===== config.mk =====
export PLATFORM = asap7
export DESIGN_NAME = board_lock_module
export DESIGN_NICKNAME = d
export VERILOG_FILES = /design/src/rtl/board_lock_module.sv
export SDC_FILE = /design/constraint.sdc
export NUM_CORES = 1
export LEC_CHECK = 0
export BUFFER_PORTS_ARGS = -buffer_cell BUFx4_ASAP7_75t_R
export CELL_PAD_IN_SITES_DETAIL_PLACEMENT = 0
export CELL_PAD_IN_SITES_GLOBAL_PLACEMENT = 1
export CORE_MARGIN = 1
export CORE_UTILIZATION = 47
export CORNER = WC
export DETAILED_ROUTE_END_ITERATION = 16
export GPL_TIMING_DRIVEN = 0
export PLACE_DENSITY = 0.8
export SLEW_MARGIN = 20
export SYNTH_ARGS = -nofsm -noshare
export SYNTH_HDL_FRONTEND = slang
export SYNTH_SLANG_ARGS = --single-unit

===== constraint.sdc =====
# times in ps, capacitances in fF
create_clock -name clk -period 1170 [get_ports clk]
set_input_delay 58.5 -clock clk [delete_from_list [all_inputs] [get_ports clk]]
set_output_delay 58.5 -clock clk [all_outputs]
set_load 2 [all_outputs]

===== src/rtl/board_lock_module.sv =====
// board_lock_module: playfield store and piece-lock engine.
// A landed piece (four 4-bit row bitmaps plus a board position) is ORed into
// the board over four WRITE cycles. A COMPACT sweep then copies non-full rows
// downward, and FILL zeroes the rows vacated at the top.
// Ports:
//   clk, rst            clock, asynchronous active-high reset
//   start, clear_board  lock request / board wipe, sampled only when idle
//   piece_x, piece_y    board column of bitmap bit 0, board row of pixels0
//   pixels0..pixels3    piece rows, bit c = column offset c
//   rd_row, rd_data     combinational renderer read port (0 beyond the board)
//   busy, done          lock in progress / one-cycle completion pulse
//   lines_cleared       rows removed by the last lock
//   out_of_bounds       last lock dropped at least one set pixel
module board_lock_module #(
    parameter int unsigned BOARD_W = 10,
    parameter int unsigned BOARD_H = 20
) (
    input  logic               clk,
    input  logic               rst,
    input  logic               start,
    input  logic               clear_board,
    input  logic [3:0]         piece_x,
    input  logic [4:0]         piece_y,
    input  logic [3:0]         pixels0,
    input  logic [3:0]         pixels1,
    input  logic [3:0]         pixels2,
    input  logic [3:0]         pixels3,
    input  logic [4:0]         rd_row,
    output logic [BOARD_W-1:0] rd_data,
    output logic               busy,
    output logic               done,
    output logic [2:0]         lines_cleared,
    output logic               out_of_bounds
);

    // Wide enough for a 4-bit row shifted by up to 15 columns.
    localparam int unsigned ShW = BOARD_W + 19;

    typedef enum logic [2:0] {StIdle, StWrite, StCompact, StFill, StDone} state_e;

    state_e             state_q;
    logic [BOARD_W-1:0] board_q [BOARD_H];
    logic [3:0]         pix_q [4];
    logic [3:0]         px_q;
    logic [4:0]         py_q;
    logic [1:0]         wr_r_q;
    logic [4:0]         src_q;
    logic [4:0]         dst_q;
    logic [2:0]         k_q;
    logic               oob_q;

    // Write-path decode for the current WRITE row.
    logic [3:0]         pix_sel;
    logic [5:0]         wr_row;
    logic               row_ok;
    logic [ShW-1:0]     wide;
    logic [BOARD_W-1:0] wr_bits;
    logic               wr_oob;
    logic               src_full;

    always_comb begin
        pix_sel  = pix_q[wr_r_q];
        wr_row   = {1'b0, py_q} + {4'b0000, wr_r_q};
        row_ok   = wr_row < 6'(BOARD_H);
        wide     = {{(ShW-4){1'b0}}, pix_sel} << px_q;
        wr_bits  = wide[BOARD_W-1:0];
        // Any set pixel that misses the board in either direction is dropped.
        wr_oob   = (pix_sel != 4'b0000) && (!row_ok || (|wide[ShW-1:BOARD_W]));
        src_full = &board_q[src_q];
    end

    always_comb begin
        rd_data = '0;
        if (rd_row < 5'(BOARD_H)) begin
            rd_data = board_q[rd_row];
        end
    end

    always_ff @(posedge clk or posedge rst) begin
        if (rst) begin
            state_q       <= StIdle;
            for (int i = 0; i < BOARD_H; i++) begin
                board_q[i] <= '0;
            end
            for (int i = 0; i < 4; i++) begin
                pix_q[i] <= '0;
            end
            px_q          <= '0;
            py_q          <= '0;
            wr_r_q        <= '0;
            src_q         <= '0;
            dst_q         <= '0;
            k_q           <= '0;
            oob_q         <= 1'b0;
            busy          <= 1'b0;
            done          <= 1'b0;
            lines_cleared <= '0;
            out_of_bounds <= 1'b0;
        end else begin
            done <= 1'b0;
            unique case (state_q)
                StIdle: begin
                    if (clear_board) begin
                        for (int i = 0; i < BOARD_H; i++) begin
                            board_q[i] <= '0;
                        end
                    end else if (start) begin
                        pix_q[0] <= pixels0;
                        pix_q[1] <= pixels1;
                        pix_q[2] <= pixels2;
                        pix_q[3] <= pixels3;
                        px_q     <= piece_x;
                        py_q     <= piece_y;
                        wr_r_q   <= '0;
                        oob_q    <= 1'b0;
                        busy     <= 1'b1;
                        state_q  <= StWrite;
                    end
                end
                StWrite: begin
                    if (row_ok) begin
                        board_q[wr_row[4:0]] <= board_q[wr_row[4:0]] | wr_bits;
                    end
                    if (wr_oob) begin
                        oob_q <= 1'b1;
                    end
                    wr_r_q <= wr_r_q + 2'd1;
                    if (wr_r_q == 2'd3) begin
                        src_q   <= 5'(BOARD_H - 1);
                        dst_q   <= 5'(BOARD_H - 1);
                        k_q     <= '0;
                        state_q <= StCompact;
                    end
                end
                StCompact: begin
                    // dst never runs below src, so the copy target is always on the board.
                    if (src_full) begin
                        k_q <= k_q + 3'd1;
                    end else begin
                        board_q[dst_q] <= board_q[src_q];
                        dst_q          <= dst_q - 5'd1;
                    end
                    src_q <= src_q - 5'd1;
                    if (src_q == 5'd0) begin
                        if (src_full || (k_q != 3'd0)) begin
                            state_q <= StFill;
                        end else begin
                            done          <= 1'b1;
                            lines_cleared <= k_q;
                            out_of_bounds <= oob_q;
                            state_q       <= StDone;
                        end
                    end
                end
                StFill: begin
                    // dst enters at k-1, so stopping at row 0 gives exactly k cycles.
                    board_q[dst_q] <= '0;
                    dst_q          <= dst_q - 5'd1;
                    if (dst_q == 5'd0) begin
                        done          <= 1'b1;
                        lines_cleared <= k_q;
                        out_of_bounds <= oob_q;
                        state_q       <= StDone;
                    end
                end
                StDone: begin
                    busy    <= 1'b0;
                    state_q <= StIdle;
                end
                default: begin
                    busy    <= 1'b0;
                    state_q <= StIdle;
                end
            endcase
        end
    end

endmodule

# == Word-level counts from Yosys, hierarchy flattened ==
# Index checks and enable logic that the tools add are counted.
# totals
reg_bits,250
in_bits,34
out_inout_bits,16
word_cells,164
# op_classes
n_addsub,5
order_cmp,9
n_eq_ne,15
shift,1
mux,59
bitwise,10
reduce_logical,29
# op_table
operator,count
case mux 200 bit (4 select lines),1
two-way mux 200 bit,3
bitwise mux 200 bit,2
bitwise AND 200 bit,1
inverter 200 bit,1
binary-select mux 10 bit (select 5 bit),3
demux 10 bit (select 5 bit),2
two-way mux 10 bit,9
two-way mux 3 bit,11
left shift 4 x 4 -> 29 bit,1
>= comparator 6 bit (second input constant),4
inverter 5 -> 6 bit,4
!= test 2 bit (second input constant),11
OR reduction 19 bit,1
case mux 5 bit (3 select lines),1
AND reduction 3 bit,5
less-than comparator 6 x 1 -> 1 bit (second input constant),2
case mux 3 bit (2 select lines),2
case mux 3 bit (4 select lines),1
AND reduction 4 bit,3
two-way mux 1 bit,11
logical NOT 5 bit,2
two-way mux 5 bit,2
bitwise OR 10 bit,1
other kinds (29),44

# == Depth between registers and ports, before layout ==
# Gate-level depths: netlist of run 1.
# logic_depth
ltp_word,10
ltp_mapped,14
mapped_depth_nobuf,11

# == Least setup slack after synthesis of run 1 ==
# OpenSTA, ideal clock, no wires.
# synth_path
path_type,flip-flop to flip-flop
from,reg wr_r_q[0]
to,reg board_q[43] (netlist bit)
arrival_ps,801.5
t_required_ps,1157.4
path_slack_ps,355.9
stages_incl_launch_ff,14
n_path_buf,4
path_cell_list,DFFASRHQNx1 BUFx2 NOR2x1 FAx1 INVx1 BUFx2 OA211x2 OR3x1 AO33x2 OA21x2 BUFx2 BUFx2 AO221x1 AO22x1
# synth_between
elab_chain_len,9
elab_cells_between_ends,22
cone_classes,add/sub (1); order compare (3); eq/ne (1); shift (1); mux (11); bitwise (3); reduce/logical (2)
# synth_lines
item,line_no,source
start: declaration,46,logic [1:0] wr_r_q;
start signal: assignment,127,wr_r_q <= wr_r_q + 2'd1;
adder 5 x 2 -> 6 bit or inverter 2 -> 3 bit (tied branches),"63, 62",
inverter 5 -> 6 bit (implied by the code) or binary-select mux 4 bit (select 2 bit) (tied branches),"122, 62",
>= comparator 6 bit (implied by the code) (tied with other cells),122,board_q[wr_row[4:0]] <= board_q[wr_row[4:0]] | wr_bits;
logical AND 1 bit (implied by the code) (tied with other cells),122,
two-way mux 10 bit (implied by the code) or left shift 4 x 4 -> 29 bit (tied branches),"122, 65",
demux 10 bit (select 5 bit) or bitwise OR 10 bit (tied branches),122,
bitwise mux 200 bit,122,
two-way mux 200 bit,121,if (row_ok) begin
case mux 200 bit (4 select lines),101,unique case (state_q)
end signal: indexed assignment,122,
end signal: indexed assignment,140,board_q[dst_q] <= board_q[src_q];
end: declaration,42,logic [BOARD_W-1:0] board_q [BOARD_H];
# Parallel ways exist; a longest one is shown, timed or not. The select of a mux whose other input is x is not followed.
# A chain may end at the register's enable or synchronous reset.

# == Worst setup path in the final report of run 1 ==
# layout_path
from,reg wr_r_q[1]
to,reg board_q[135] (netlist bit)
# Same word-level chain as after synthesis.

==> insert_results.sql, run 1 <==
INSERT INTO impl_metrics (metric_group, metric, value, unit) VALUES
('outcome', 'status', 'complete, no violations', ''),
('logic_synthesis', 'yosys.cell_types.count', '41', ''),
('logic_synthesis', 'synth-seq-area-share', '0.292', ''),
('worst_setup_path', 'worst-path-max-fanout', '10', ''),
('route', 'post_drt_via_cell_ratio', '10.4', ''),
('global_route', 'global_route.overflow_total', '0', ''),
('placed_design', 'gp_congestion', '0.852', ''),
('finish', 'final_nets', '2869', ''),
('worst_setup_path', 'cp.required', '1285', 'ps'),
('sta', 'worstMarginPinSlew', '231', 'ps'),
('placed_design', 'placement.io_buffers', '48', ''),
('route', 'via_count', '32100', ''),
('logic_synthesis', 'post_synth_instance_area', '324', 'µm²'),
('cts', 'clkTransAtPathRegs', '24', 'ps'),
('logic_synthesis', 'mean_cell_area_of_the_mapped_netlist', '0.131', 'µm²'),
('cts', 'postCtsSetupBuffers', '0', ''),
('global_route', 'most_utilized_layer_in_the_global_route_result', 'M2', ''),
('cts', 'tritoncts_clock_tree', 'done', ''),
('sta', 'clock.fmax', '0.924', 'GHz'),
('worst_setup_path', 'worstSetupStartpointType', 'flop', ''),
('sta', 'post-route-min-period', '1083', 'ps'),
('finish', 'diodes', '0', ''),
('logic_synthesis', 'yosys_warnings', '1', ''),
('sta', 'layout_worst_path_cycle_share', '0.925', ''),
('placed_design', 'place.detailed.instances', '3027', ''),
('finish', 'final_layout_size_suffix_gt1_frac', '0.385', ''),
('sta', 'finalMaxSlewViolations', '0', ''),
('cts', 'insertion_delay', '132', 'ps'),
('sta', 'finalSetupViolCount', '0', ''),
('route', 'drt.antenna.violating_nets', '0', ''),
('cts', 'htreeDepth', '1', ''),
('floorplan', 'placement_rows', '96', ''),
('cts', 'cts_made_buffers', '17', ''),
('route', 'drt_pre_antenna_iters', '5', ''),
('floorplan', 'die-area', '798', 'µm²'),
('finish', 'layout-area-overhead-vs-synth', '10.7', '%'),
('worst_hold_path', 'holdCritPathClass', 'in2reg', ''),
('global_route', 'grt_first_pass_wirelength', '19300', 'µm'),
('pwr', 'ir_worst_vdd', '2140', 'µV'),
('sta', 'setup_slack', '87.4', 'ps'),
('placed_design', 'place_ws', '146', 'ps'),
('finish', 'fill_cells', '3770', ''),
('route', 'drt_iter0_markers', '1332', ''),
('worst_setup_path', 'worst-endpoint-arrival', '1198', 'ps'),
('pwr', 'power_density', '5790', 'mW/mm²'),
('worst_setup_path', 'end_kind', 'flop', ''),
('global_route', 'globalRouteTotalUtil', '0.210', ''),
('worst_setup_path', 'critical_path_class', 'reg2reg', ''),
('placed_design', 'placed_standard_cell_area', '350', 'µm²'),
('cts', 'clock-root-buffer', 'BUFx8_ASAP7_75t_R', ''),
('sta', 'finClkSkew', '13.0', 'ps'),
('cts', 'cts_max_path_buffers', '3', ''),
('finish', 'post_route_non_filler_standard_cell_count', '3084', ''),
('global_route', 'grt_use_m3', '0.384', ''),
('cts', 'sink_count', '250', ''),
('logic_synthesis', 'synth_cells', '2476', ''),
('floorplan', 'vertical_extent_of_the_die', '28.3', 'µm'),
('floorplan', 'boundaryPins', '50', ''),
('pwr', 'power_leakage', '4120', 'nW'),
('sta', 'finalHoldViolations', '0', ''),
('flow_run', 'maxCapViolations', '0', ''),
('global_route', 'use_m4', '0.133', ''),
('route', 'drt_wl_total', '14600', 'µm'),
('cts', 'post_cts.resized_instances', '0', ''),
('finish', 'fin_area', '359', 'µm²'),
('placed_design', 'detailed_place_hpwl', '10700', 'µm'),
('global_route', 'vias_in_the_first_global_route', '26300', ''),
('global_route', 'grt_max_degree', '47', ''),
('floorplan', 'fp.dieW', '28.3', 'µm'),
('route', 'wl_per_cell', '4.72', 'µm'),
('floorplan', 'placeableCoreArea', '679', 'µm²'),
('logic_synthesis', 'yosys_register_bits', '250', ''),
('global_route', 'grt_util_m2', '0.413', ''),
('sta', 'rsz0062_at_grt', 'false', ''),
('floorplan', 'floorplan.initialDensity', '0.477', ''),
('sta', 'sum_of_negative_setup_slack', '0', 'ps'),
('route', 'post-route-drc-count', '0', ''),
('sta', 'worst_slew_margin_rel', '0.278', '');
-- cells by family (layout without fill, tap and decap cells) --
| kind of cell | after synthesis | count (layout) | synth area share |
|---|---|---|---|
| DFF | 250 | 250 | 0.292 |
| AOI/OAI and AO/OA | 1080 | 1080 | 0.423 |
| other | 1 | 250 | 0.000135 |
| and+or+nand+nor | 686 | 686 | 0.187 |
| xor gates and xnor gates | 9 | 9 | 0.00445 |
| adders and majority gates | 1 | 1 | 0.000630 |
| buffers and inverters | 449 | 567 | 0.0916 |
-- flip-flops by register name, summed over array words and instances (netlist names) --
| name | cells |
|---|---|
| k_q | 3 |
| wr_r_q | 2 |
| out_of_bounds | 1 |
| done | 1 |
| py_q | 5 |
| dst_q | 5 |
| state_q | 3 |
| oob_q | 1 |
| lines_cleared | 3 |
| src_q | 5 |
| px_q | 4 |
| board_q | 200 |
| busy | 1 |
| pix_q | 16 |
-- per-stage QoR --
stage | hold slack (ps) | power [mW] | utilization
finish | 3.41 | 2.08 | 0.529
global placement | 84.2 | 1.82 | 0.511
CTS | 0.110 | 2.00 | 0.528
floorplan | 73.3 | 1.46 | -
global route | 0.0268 | 2.08 | 0.529
detailed placement | 80.9 | 1.83 | 0.516
-- worst paths after layout --
path | depth (start not counted) | slack (ps) | start | to
worst max-delay path | 15 | 87 | wr_r_q[1] | board_q[135]
worst min-delay path | 3 | 3 | pixels1[0] | pix_q[8]
worst max register to register | 15 | 87 | wr_r_q[1] | board_q[135]
worst min register to register | 1 | 84 | lines_cleared[2] | lines_cleared[2]
max in group asynchronous | 7 | 938 | rst | board_q[122]
min in group asynchronous | 5 | 29 | rst | board_q[36]
-- cells in the mapped netlist --
master | n | area (µm²)
BUFx4f_ASAP7_75t_R | 6 | 0.700
NOR2x2_ASAP7_75t_R | 1 | 0.146
DFFASRHQNx1_ASAP7_75t_R | 250 | 94.8
AO32x1_ASAP7_75t_R | 11 | 1.28
NAND3x1_ASAP7_75t_R | 2 | 0.321
OR5x1_ASAP7_75t_R | 4 | 0.467
AOI221x1_ASAP7_75t_R | 14 | 2.86
AOI211x1_ASAP7_75t_R | 10 | 1.75
AND2x4_ASAP7_75t_R | 1 | 0.146
AO211x2_ASAP7_75t_R | 1 | 0.233
BUFx6f_ASAP7_75t_R | 21 | 3.06
OAI22x1_ASAP7_75t_R | 172 | 25.1
TIEHIx1_ASAP7_75t_R | 1 | 0.0437
AND2x2_ASAP7_75t_R | 87 | 7.61
OR4x1_ASAP7_75t_R | 10 | 1.02
OR2x2_ASAP7_75t_R | 19 | 1.66
XOR2x2_ASAP7_75t_R | 5 | 0.802
OR3x1_ASAP7_75t_R | 134 | 11.7
FAx1_ASAP7_75t_R | 1 | 0.204
AO22x1_ASAP7_75t_R | 52 | 6.82
NOR3x1_ASAP7_75t_R | 2 | 0.321
OA22x2_ASAP7_75t_R | 24 | 3.50
AND3x1_ASAP7_75t_R | 59 | 5.16
BUFx3_ASAP7_75t_R | 36 | 3.15
OA33x2_ASAP7_75t_R | 2 | 0.292
AO222x2_ASAP7_75t_R | 7 | 1.22
OA21x2_ASAP7_75t_R | 144 | 14.7
AND4x1_ASAP7_75t_R | 3 | 0.306
AOI21x1_ASAP7_75t_R | 18 | 2.10
AO33x2_ASAP7_75t_R | 2 | 0.292
XNOR2x2_ASAP7_75t_R | 4 | 0.642
INVx2_ASAP7_75t_R | 2 | 0.117
AO21x1_ASAP7_75t_R | 148 | 12.9
INVx1_ASAP7_75t_R | 183 | 8.00
AO221x1_ASAP7_75t_R | 21 | 3.06
OAI21x1_ASAP7_75t_R | 41 | 4.78
BUFx2_ASAP7_75t_R | 201 | 14.7
NAND2x1_ASAP7_75t_R | 306 | 26.8
OA222x2_ASAP7_75t_R | 138 | 24.1
NOR2x1_ASAP7_75t_R | 58 | 5.07
OA211x2_ASAP7_75t_R | 275 | 32.1
-- power breakdown --
group,leakage [nW],total [mW],internal (mW),switching [mW]
sequential,493,0.345,0.244,0.101
combinational,3490,1.57,0.595,0.968
clock,140,0.167,0.0872,0.0792
-- per-layer routing --
| metal | up-vias | wire [µm] |
|---|---|---|
| M2 | 17200 | 3960 |
| M7 | - | 54 |
| M5 | 71 | 1280 |
| M6 | 10 | 69 |
| M4 | 823 | 2920 |
| M3 | 4113 | 6270 |
| M1 | 9837 | - |
-- repair_timing --
item                                   CTS  global route
hold buffers                            22             7
setup endpoints to repair                0             0
endpoints found under the hold margin  101             7
-- cell type report --
type	instances	area, µm²	area share
buffer	264	21.6	0.0601
sequential	250	94.8	0.264
timing repair buffer	90	10.1	0.0283
tie	250	10.9	0.0305
multi-input combinational	1776	200	0.556
tap	241	7.03	0.0196
clock buffer	23	6.05	0.0169
inverter	185	8.19	0.0228
clock inverter	5	0.598	0.00167
-- placed cells by master, fill, tap and decap left out, drive strengths merged, types with 11 or more instances in the layout --
cell type	count
AOI21	18
INV	190
NAND2	306
OA211	275
OR2	19
OAI21	41
AND2	88
AO22	52
AO32	11
AND3	59
AO21	148
OA21	144
DFFASRHQN	250
OR3	134
OA22	24
TIEHI	250
BUF	377
AOI221	14
OA222	138
AO221	21
NOR2	59
OAI22	172
-- critical path, cell delays in order (launching register included) --
cell and delay [ps]:
DFFASRHQNx1_ASAP7_75t_R 129, INVx1_ASAP7_75t_R 76, FAx1_ASAP7_75t_R 133, BUFx2_ASAP7_75t_R 49, BUFx2_ASAP7_75t_R 38, INVx1_ASAP7_75t_R 20, BUFx2_ASAP7_75t_R 53, BUFx2_ASAP7_75t_R 68
OA211x2_ASAP7_75t_R 74, OR3x1_ASAP7_75t_R 52, AND3x1_ASAP7_75t_R 31, NOR2x1_ASAP7_75t_R 88, BUFx2_ASAP7_75t_R 108, OA222x2_ASAP7_75t_R 75, OAI21x1_ASAP7_75t_R 16, AO22x1_ASAP7_75t_R 45
(Power assumes the default switching activity.)
==> run 2: changes to the inputs <==
--- a/config.mk
+++ b/config.mk
@@ -14,6 +14,7 @@
 export DETAILED_ROUTE_END_ITERATION = 16
 export GPL_TIMING_DRIVEN = 0
 export PLACE_DENSITY = 0.8
+export RECOVER_POWER = 50
 export SLEW_MARGIN = 20
 export SYNTH_ARGS = -nofsm -noshare
 export SYNTH_HDL_FRONTEND = slang
==> constraint.sdc (replaced) <==
# times in ps, capacitances in fF
create_clock -name clk -period 1170 [get_ports clk]
set_input_delay 58.5 -clock clk [delete_from_list [all_inputs] [get_ports clk]]
set_output_delay 58.5 -clock clk [all_outputs]
set_load 0.5 [all_outputs]
==> insert_results.sql, run 2 (synthesis gave the netlist of run 1 again) <==
INSERT INTO impl_metrics (metric_group, metric, value, unit) VALUES
('outcome', 'status', 'complete, but fails checks', ''),
('outcome', 'failing_checks', 'slew limit', ''),
('route', 'drt_pre_antenna_iters', '4', ''),
('route', 'via_count', '32100', ''),
('pwr', 'ir_worst_vdd', '2150', 'µV'),
('route', 'drt_iter0_markers', '1279', ''),
('cts', 'tritoncts_clock_tree', 'done', ''),
('route', 'm3RoutedLength', '6260', 'µm'),
('placed_design', 'place.detailed.instances', '3027', ''),
('worst_setup_path', 'timing.critical_path.from', 'wr_r_q[1]', ''),
('cts', 'postCtsSetupBuffers', '0', ''),
('worst_hold_path', 'holdCritPathClass', 'in2reg', ''),
('route', 'wl_per_cell', '4.72', 'µm'),
('sta', 'worst_slew_margin_rel', '-0.0161', ''),
('global_route', 'globalRouteTotalUtil', '0.210', ''),
('pwr', 'power_switching_share', '0.553', ''),
('worst_setup_path', 'worst-endpoint-arrival', '1194', 'ps'),
('route', 'post_drt_via_cell_ratio', '10.4', ''),
('worst_setup_path', 'regToRegSetupSlack', '91', 'ps'),
('route', 'drt.antenna.violating_nets', '0', ''),
('pwr', 'clock_power_share', '0.080', ''),
('sta', 'layout_worst_path_cycle_share', '0.922', ''),
('floorplan', 'die-area', '798', 'µm²'),
('worst_setup_path', 'cp.required', '1285', 'ps'),
('cts', 'cts_made_buffers', '17', ''),
('finish', 'most_frequent_cells_in_the_layout', '306 x NAND2x1_ASAP7_75t_R, 275 x OA211x2_ASAP7_75t_R, 250 x DFFASRHQNx1_ASAP7_75t_R, 250 x TIEHIx1_ASAP7_75t_R, 240 x BUFx2_ASAP7_75t_R', ''),
('cts', 'htreeDepth', '1', ''),
('finish', 'layout.cells.most_common', 'NAND2x1_ASAP7_75t_R', ''),
('finish', 'fill_cells', '3781', ''),
('pwr', 'cellInternalPower', '0.925', 'mW'),
('worst_setup_path', 'timing.reg2reg.worst_path_depth', '15', ''),
('floorplan', 'placement_rows', '96', ''),
('pwr', 'power_leakage', '4070', 'nW'),
('sta', 'finalHoldViolations', '0', ''),
('cts', 'cts_max_path_buffers', '3', ''),
('global_route', 'vias_in_the_first_global_route', '26300', ''),
('pwr', 'post-layout-total-power', '2.08', 'mW'),
('sta', 'finalSetupViolCount', '0', ''),
('route', 'post-route-drc-count', '0', ''),
('pwr', 'power_density', '5820', 'mW/mm²'),
('cts', 'clkTransAtPathRegs', '25', 'ps'),
('floorplan', 'placeableCoreArea', '679', 'µm²'),
('pwr', 'seq_pwr_share', '0.166', ''),
('global_route', 'grt_max_degree', '47', ''),
('floorplan', 'vertical_extent_of_the_die', '28.3', 'µm'),
('finish', 'reg.largest.list', 'board_q: 200 flops, pix_q: 16 flops', ''),
('cts', 'post_cts.resized_instances', '0', ''),
('worst_setup_path', 'worst-path-max-fanout', '10', ''),
('finish', 'diodes', '0', ''),
('route', 'drt_wl_total', '14600', 'µm'),
('sta', 'rsz0062_at_grt', 'false', ''),
('sta', 'finClkSkew', '11.9', 'ps'),
('floorplan', 'boundaryPins', '50', ''),
('pwr', 'netSwitchingPower', '1.15', 'mW'),
('cts', 'holdBufCountCts', '22', ''),
('finish', 'final_layout_size_suffix_gt1_frac', '0.385', ''),
('finish', 'post_route_non_filler_standard_cell_count', '3084', ''),
('floorplan', 'fp.dieW', '28.3', 'µm'),
('cts', 'sink_count', '250', ''),
('worst_setup_path', 'r2r_start', 'wr_r_q[1]', ''),
('pwr', 'power_frac_comb', '0.754', ''),
('placed_design', 'detailed_place_hpwl', '10700', 'µm'),
('route', 'm4RoutedLength', '2890', 'µm'),
('finish', 'largest_reg_flops', '200', ''),
('cts', 'insertion_delay', '130', 'ps'),
('global_route', 'global_route.overflow_total', '0', ''),
('sta', 'finalMaxSlewViolations', '64', ''),
('finish', 'final_core_utilization', '0.526', ''),
('floorplan', 'floorplan.initialDensity', '0.477', ''),
('global_route', 'grt_first_pass_wirelength', '19300', 'µm'),
('finish', 'largest-register', 'board_q', ''),
('worst_setup_path', 'r2r-end', 'board_q[135]', ''),
('finish', 'final_nets', '2869', ''),
('finish', 'layout-area-overhead-vs-synth', '10.1', '%'),
('worst_setup_path', 'capturing_instance_or_port_of_the_critical_path', 'board_q[135]', ''),
('route', 'm2Wirelength', '3970', 'µm'),
('flow_run', 'maxCapViolations', '0', ''),
('sta', 'timing.hold.ws', '3.53', 'ps'),
('placed_design', 'placement.io_buffers', '48', ''),
('sta', 'clock.fmax', '0.927', 'GHz'),
('worst_setup_path', 'critical_path_class', 'reg2reg', ''),
('sta', 'post-route-min-period', '1079', 'ps'),
('cts', 'clock-root-buffer', 'BUFx8_ASAP7_75t_R', ''),
('sta', 'worstMarginPinSlew', '325', 'ps'),
('worst_setup_path', 'worstSetupStartpointType', 'flop', ''),
('placed_design', 'gp_congestion', '0.852', ''),
('worst_setup_path', 'end_kind', 'flop', '');
-- run 2: cell count changes in the layout (fill, tap and decap cells not counted) --
cell | before | now
BUFx2_ASAP7_75t_R | 234 | 240
BUFx24_ASAP7_75t_R | 4 | 0
BUFx16f_ASAP7_75t_R | 16 | 14
INVx1_ASAP7_75t_R | 182 | 183
INVx6_ASAP7_75t_R | 4 | 3
-- run 2: cell type report --
type / instances / area [µm²] / area share
repair buffers: 90 / 8.19 / 0.0230
clock inverters: 5 / 0.598 / 0.00168
clock buffers: 23 / 6.05 / 0.0170
well taps: 241 / 7.03 / 0.0197
multi-input cells: 1776 / 200 / 0.559
tie cells: 250 / 10.9 / 0.0306
flip-flops and latches: 250 / 94.8 / 0.266
inverters: 185 / 8.12 / 0.0228
plain buffers: 264 / 21.6 / 0.0604
-- run 2: how the worst min path moves through the flow --
stage | endpoint | startpoint | slack, ps | cells after the start
6_report | pix_q[8] | pixels1[0] | 4 | 3
5_1_grt | py_q[0] | piece_y[0] | 0.03 | 3
4_1_cts | pix_q[7] | pixels2[3] | 0.1 | 3
3_5_place_dp | board_q[36] | rst | 81 | 2
3_3_place_gp | lines_cleared[2] | lines_cleared[2] | 84 | 1
2_1_floorplan | py_q[2] | piece_y[2] | 73 | 1
-- run 2: power by group through the flow --
stage	combinational [mW]	sequential (mW)	clock (mW)
after global routing	1.56	0.346	0.172
after floorplan	1.14	0.316	0
final	1.56	0.345	0.167
after global placement	1.48	0.343	0
after detailed placement	1.49	0.342	0
after CTS	1.50	0.340	0.166
-- run 2: critical path, cell delays in order, from the launching register on --
cell and delay, ps:
DFFASRHQNx1_ASAP7_75t_R 131, INVx1_ASAP7_75t_R 75, FAx1_ASAP7_75t_R 135, BUFx2_ASAP7_75t_R 49, BUFx2_ASAP7_75t_R 38, INVx1_ASAP7_75t_R 20, BUFx2_ASAP7_75t_R 53, BUFx2_ASAP7_75t_R 68
OA211x2_ASAP7_75t_R 73, OR3x1_ASAP7_75t_R 51, AND3x1_ASAP7_75t_R 30, NOR2x1_ASAP7_75t_R 86, BUFx2_ASAP7_75t_R 107, OA222x2_ASAP7_75t_R 75, OAI21x1_ASAP7_75t_R 16, AO22x1_ASAP7_75t_R 45
-- run 2: per-stage QoR --
step	setup TNS, ps	setup slack [ps]	cell area (µm²)
floorplan	0	356	335
global placement	-212	-19.3	347
detailed placement	0	146	350
CTS	0	142	358
global route	0	106	357
finish	0	90.9	357
-- run 2: metal layers --
layer,track usage,part of all wire
M7,0.00629,0.0039
M6,0.00333,0.0059
M5,0.108,0.089
M4,0.133,0.20
M3,0.384,0.43
M2,0.413,0.27
==> run 3: changes to the inputs <==
--- a/config.mk
+++ b/config.mk
@@ -11,10 +11,12 @@
 export CORE_MARGIN = 1
 export CORE_UTILIZATION = 47
 export CORNER = WC
+export CTS_CLUSTER_SIZE = 20
 export DETAILED_ROUTE_END_ITERATION = 16
 export GPL_TIMING_DRIVEN = 0
 export PLACE_DENSITY = 0.8
 export RECOVER_POWER = 50
+export REMOVE_ABC_BUFFERS = 1
 export SLEW_MARGIN = 20
 export SYNTH_ARGS = -nofsm -noshare
 export SYNTH_HDL_FRONTEND = slang
==> insert_results.sql, run 3 (synthesis gave the netlist of run 1 again) <==
INSERT INTO impl_metrics (metric_group, metric, value, unit) VALUES
('finish', 'fin_area', '362', 'µm²'),
('finish', 'most_frequent_cells_in_the_layout', '306 x NAND2x1_ASAP7_75t_R, 279 x OA211x2_ASAP7_75t_R, 250 x DFFASRHQNx1_ASAP7_75t_R, 250 x TIEHIx1_ASAP7_75t_R, 177 x INVx1_ASAP7_75t_R', ''),
('placed_design', 'placement.io_buffers', '49', ''),
('sta', 'finalSetupViolCount', '0', ''),
('finish', 'largest-register', 'board_q', ''),
('worst_setup_path', 'crit_cells', '27', ''),
('worst_setup_path', 'cp.required', '1257', 'ps'),
('finish', 'post_route_non_filler_standard_cell_count', '3033', ''),
('floorplan', 'die-area', '798', 'µm²'),
('floorplan', 'floorplan.initialDensity', '0.477', ''),
('global_route', 'grt_use_m3', '0.317', ''),
('floorplan', 'fp.dieW', '28.3', 'µm'),
('pwr', 'netSwitchingPower', '1.06', 'mW'),
('route', 'drt_iter0_markers', '1110', ''),
('sta', 'layout_worst_path_cycle_share', '0.990', ''),
('worst_setup_path', 'critical_path_class', 'reg2reg', ''),
('worst_setup_path', 'end_kind', 'flop', ''),
('floorplan', 'vertical_extent_of_the_die', '28.3', 'µm'),
('worst_setup_path', 'cpLargestDelayFamily', 'buffers and inverters', ''),
('cts', 'cts_max_path_buffers', '3', ''),
('finish', 'largest_reg_flops', '200', ''),
('sta', 'finalHoldViolations', '0', ''),
('route', 'drt.antenna.violating_nets', '0', ''),
('finish', 'final_layout_size_suffix_gt1_frac', '0.376', ''),
('pwr', 'power_leakage', '4270', 'nW'),
('route', 'wl_per_cell', '3.85', 'µm'),
('worst_setup_path', 'cp.buffers_inverters', '19', ''),
('route', 'via_count', '30200', ''),
('worst_setup_path', 'cpPeakStageDelay', '95', 'ps'),
('sta', 'finalMaxSlewViolations', '0', ''),
('pwr', 'cellInternalPower', '0.983', 'mW'),
('pwr', 'power_switching_share', '0.518', ''),
('cts', 'clkTransAtPathRegs', '24', 'ps'),
('finish', 'diodes', '0', ''),
('pwr', 'power_frac_comb', '0.746', ''),
('worst_setup_path', 'critical-path-top-cell-by-count', 'BUFx6f_ASAP7_75t_R', ''),
('placed_design', 'place.detailed.instances', '2928', ''),
('worst_hold_path', 'holdCritPathClass', 'in2reg', ''),
('global_route', 'most_utilized_layer_in_the_global_route_result', 'M2', ''),
('sta', 'rsz0062_at_grt', 'false', ''),
('sta', 'setup_slack', '12.2', 'ps'),
('sta', 'post-route-min-period', '1158', 'ps'),
('pwr', 'clock_power_share', '0.089', ''),
('route', 'drt_pre_antenna_iters', '5', ''),
('worst_setup_path', 'worstSetupStartpointType', 'flop', ''),
('cts', 'htreeDepth', '1', ''),
('sta', 'worstMarginPinSlew', '264', 'ps'),
('floorplan', 'placement_rows', '96', ''),
('global_route', 'grt_first_pass_wirelength', '16200', 'µm'),
('sta', 'clock.fmax', '0.864', 'GHz'),
('route', 'drt_wl_total', '11700', 'µm'),
('outcome', 'status', 'complete, no violations', ''),
('global_route', 'use_m4', '0.0879', ''),
('finish', 'layout-area-overhead-vs-synth', '11.7', '%'),
('cts', 'sink_count', '250', ''),
('cts', 'cts_made_buffers', '18', ''),
('sta', 'worst_slew_margin_rel', '0.175', ''),
('finish', 'final_nets', '2815', ''),
('worst_setup_path', 'timing.reg2reg.worst_path_depth', '27', ''),
('global_route', 'globalRouteTotalUtil', '0.167', ''),
('global_route', 'global_route.overflow_total', '0', ''),
('sta', 'sum_of_negative_setup_slack', '0', 'ps'),
('finish', 'layout.cells.most_common', 'NAND2x1_ASAP7_75t_R', ''),
('placed_design', 'place_ws', '-146', 'ps'),
('placed_design', 'detailed_place_hpwl', '8390', 'µm'),
('placed_design', 'placed_standard_cell_area', '350', 'µm²'),
('cts', 'insertion_delay', '132', 'ps'),
('worst_setup_path', 'worst-path-max-fanout', '8', ''),
('finish', 'reg.largest.list', 'board_q: 200 flops, pix_q: 16 flops', ''),
('global_route', 'grt_max_degree', '45', ''),
('sta', 'finClkSkew', '14.1', 'ps'),
('pwr', 'seq_pwr_share', '0.165', ''),
('placed_design', 'gp_congestion', '0.640', ''),
('pwr', 'post-layout-total-power', '2.05', 'mW'),
('worst_setup_path', 'critical-path-slowest-cell', 'DFFASRHQNx1_ASAP7_75t_R', ''),
('flow_run', 'maxCapViolations', '0', ''),
('pwr', 'ir_worst_vdd', '2380', 'µV'),
('floorplan', 'boundaryPins', '50', ''),
('route', 'post_drt_via_cell_ratio', '9.96', ''),
('cts', 'clock-root-buffer', 'BUFx8_ASAP7_75t_R', ''),
('cts', 'tritoncts_clock_tree', 'done', ''),
('floorplan', 'placeableCoreArea', '679', 'µm²'),
('pwr', 'power_density', '5660', 'mW/mm²'),
('global_route', 'vias_in_the_first_global_route', '24800', ''),
('global_route', 'grt_util_m2', '0.369', ''),
('route', 'post-route-drc-count', '0', ''),
('worst_hold_path', 'worst_hold_path_cells', '3', ''),
('worst_setup_path', 'worst-endpoint-arrival', '1244', 'ps');
==> run 3: final timing paths <==
path                                        from                to  slack (ps)
min in group asynchronous                    rst              done          20
worst max-delay path                    src_q[1]      board_q[155]          12
worst max register to register          src_q[1]      board_q[155]          12
max in group asynchronous                    rst      board_q[155]         561
worst min register to register  lines_cleared[2]  lines_cleared[2]          84
worst min-delay path                  pixels1[3]         pix_q[11]           6
==> run 3: routing by layer <==
metal	wire [µm]	vias up	part of all wire
M6	13	0	0.0011
M5	605	12	0.052
M2	3360	16400	0.29
M1	-	9744	-
M7	0	-	0
M3	5280	3642	0.45
M4	2410	389	0.21
==> run 3: power groups by stage <==
stage               Combinational, mW  Clock [mW]  Sequential, mW
floorplan                        1.07           0           0.346
global placement                 1.30           0           0.360
detailed placement               1.44           0           0.339
CTS                              1.46       0.181           0.336
global route                     1.54       0.188           0.341
finish                           1.53       0.182           0.338
==> run 3: stage by stage <==
step	util	hold WS (ps)
after floorplan	-	73.3
after global placement	0.479	84.7
after global routing	0.533	0.495
after CTS	0.532	0.190
after detailed placement	0.516	84.0
final	0.533	6.28
==> run 3: area by class of cell <==
type,instances,area (µm²)
multi-input combinational,1780,200
timing repair buffer,295,33.3
inverter,185,8.33
tap,241,7.03
clock inverter,1,0.0875
fill,3495,317
sequential,250,94.8
tie,250,10.9
clock buffer,31,7.51
==> run 3: timing repair <==
action | 4_1_cts | 5_1_grt
hold endpoints to repair | 71 | 6
setup buffers | 12 | 18
hold buffers | 28 | 6
gates cloned | 4 | 1
setup endpoints to repair | 111 | 26
pin swaps | 7 | 5
gates resized for setup | 1 | 8
==> run 3: worst register-to-register path, delay by kind of cell (launching register included) <==
kind / cells / stage delay, ps
AOI/OAI and AO/OA: 5 / 196
buffers and inverters: 19 / 708
and+or+nand+nor: 3 / 115
DFF: 1 / 95
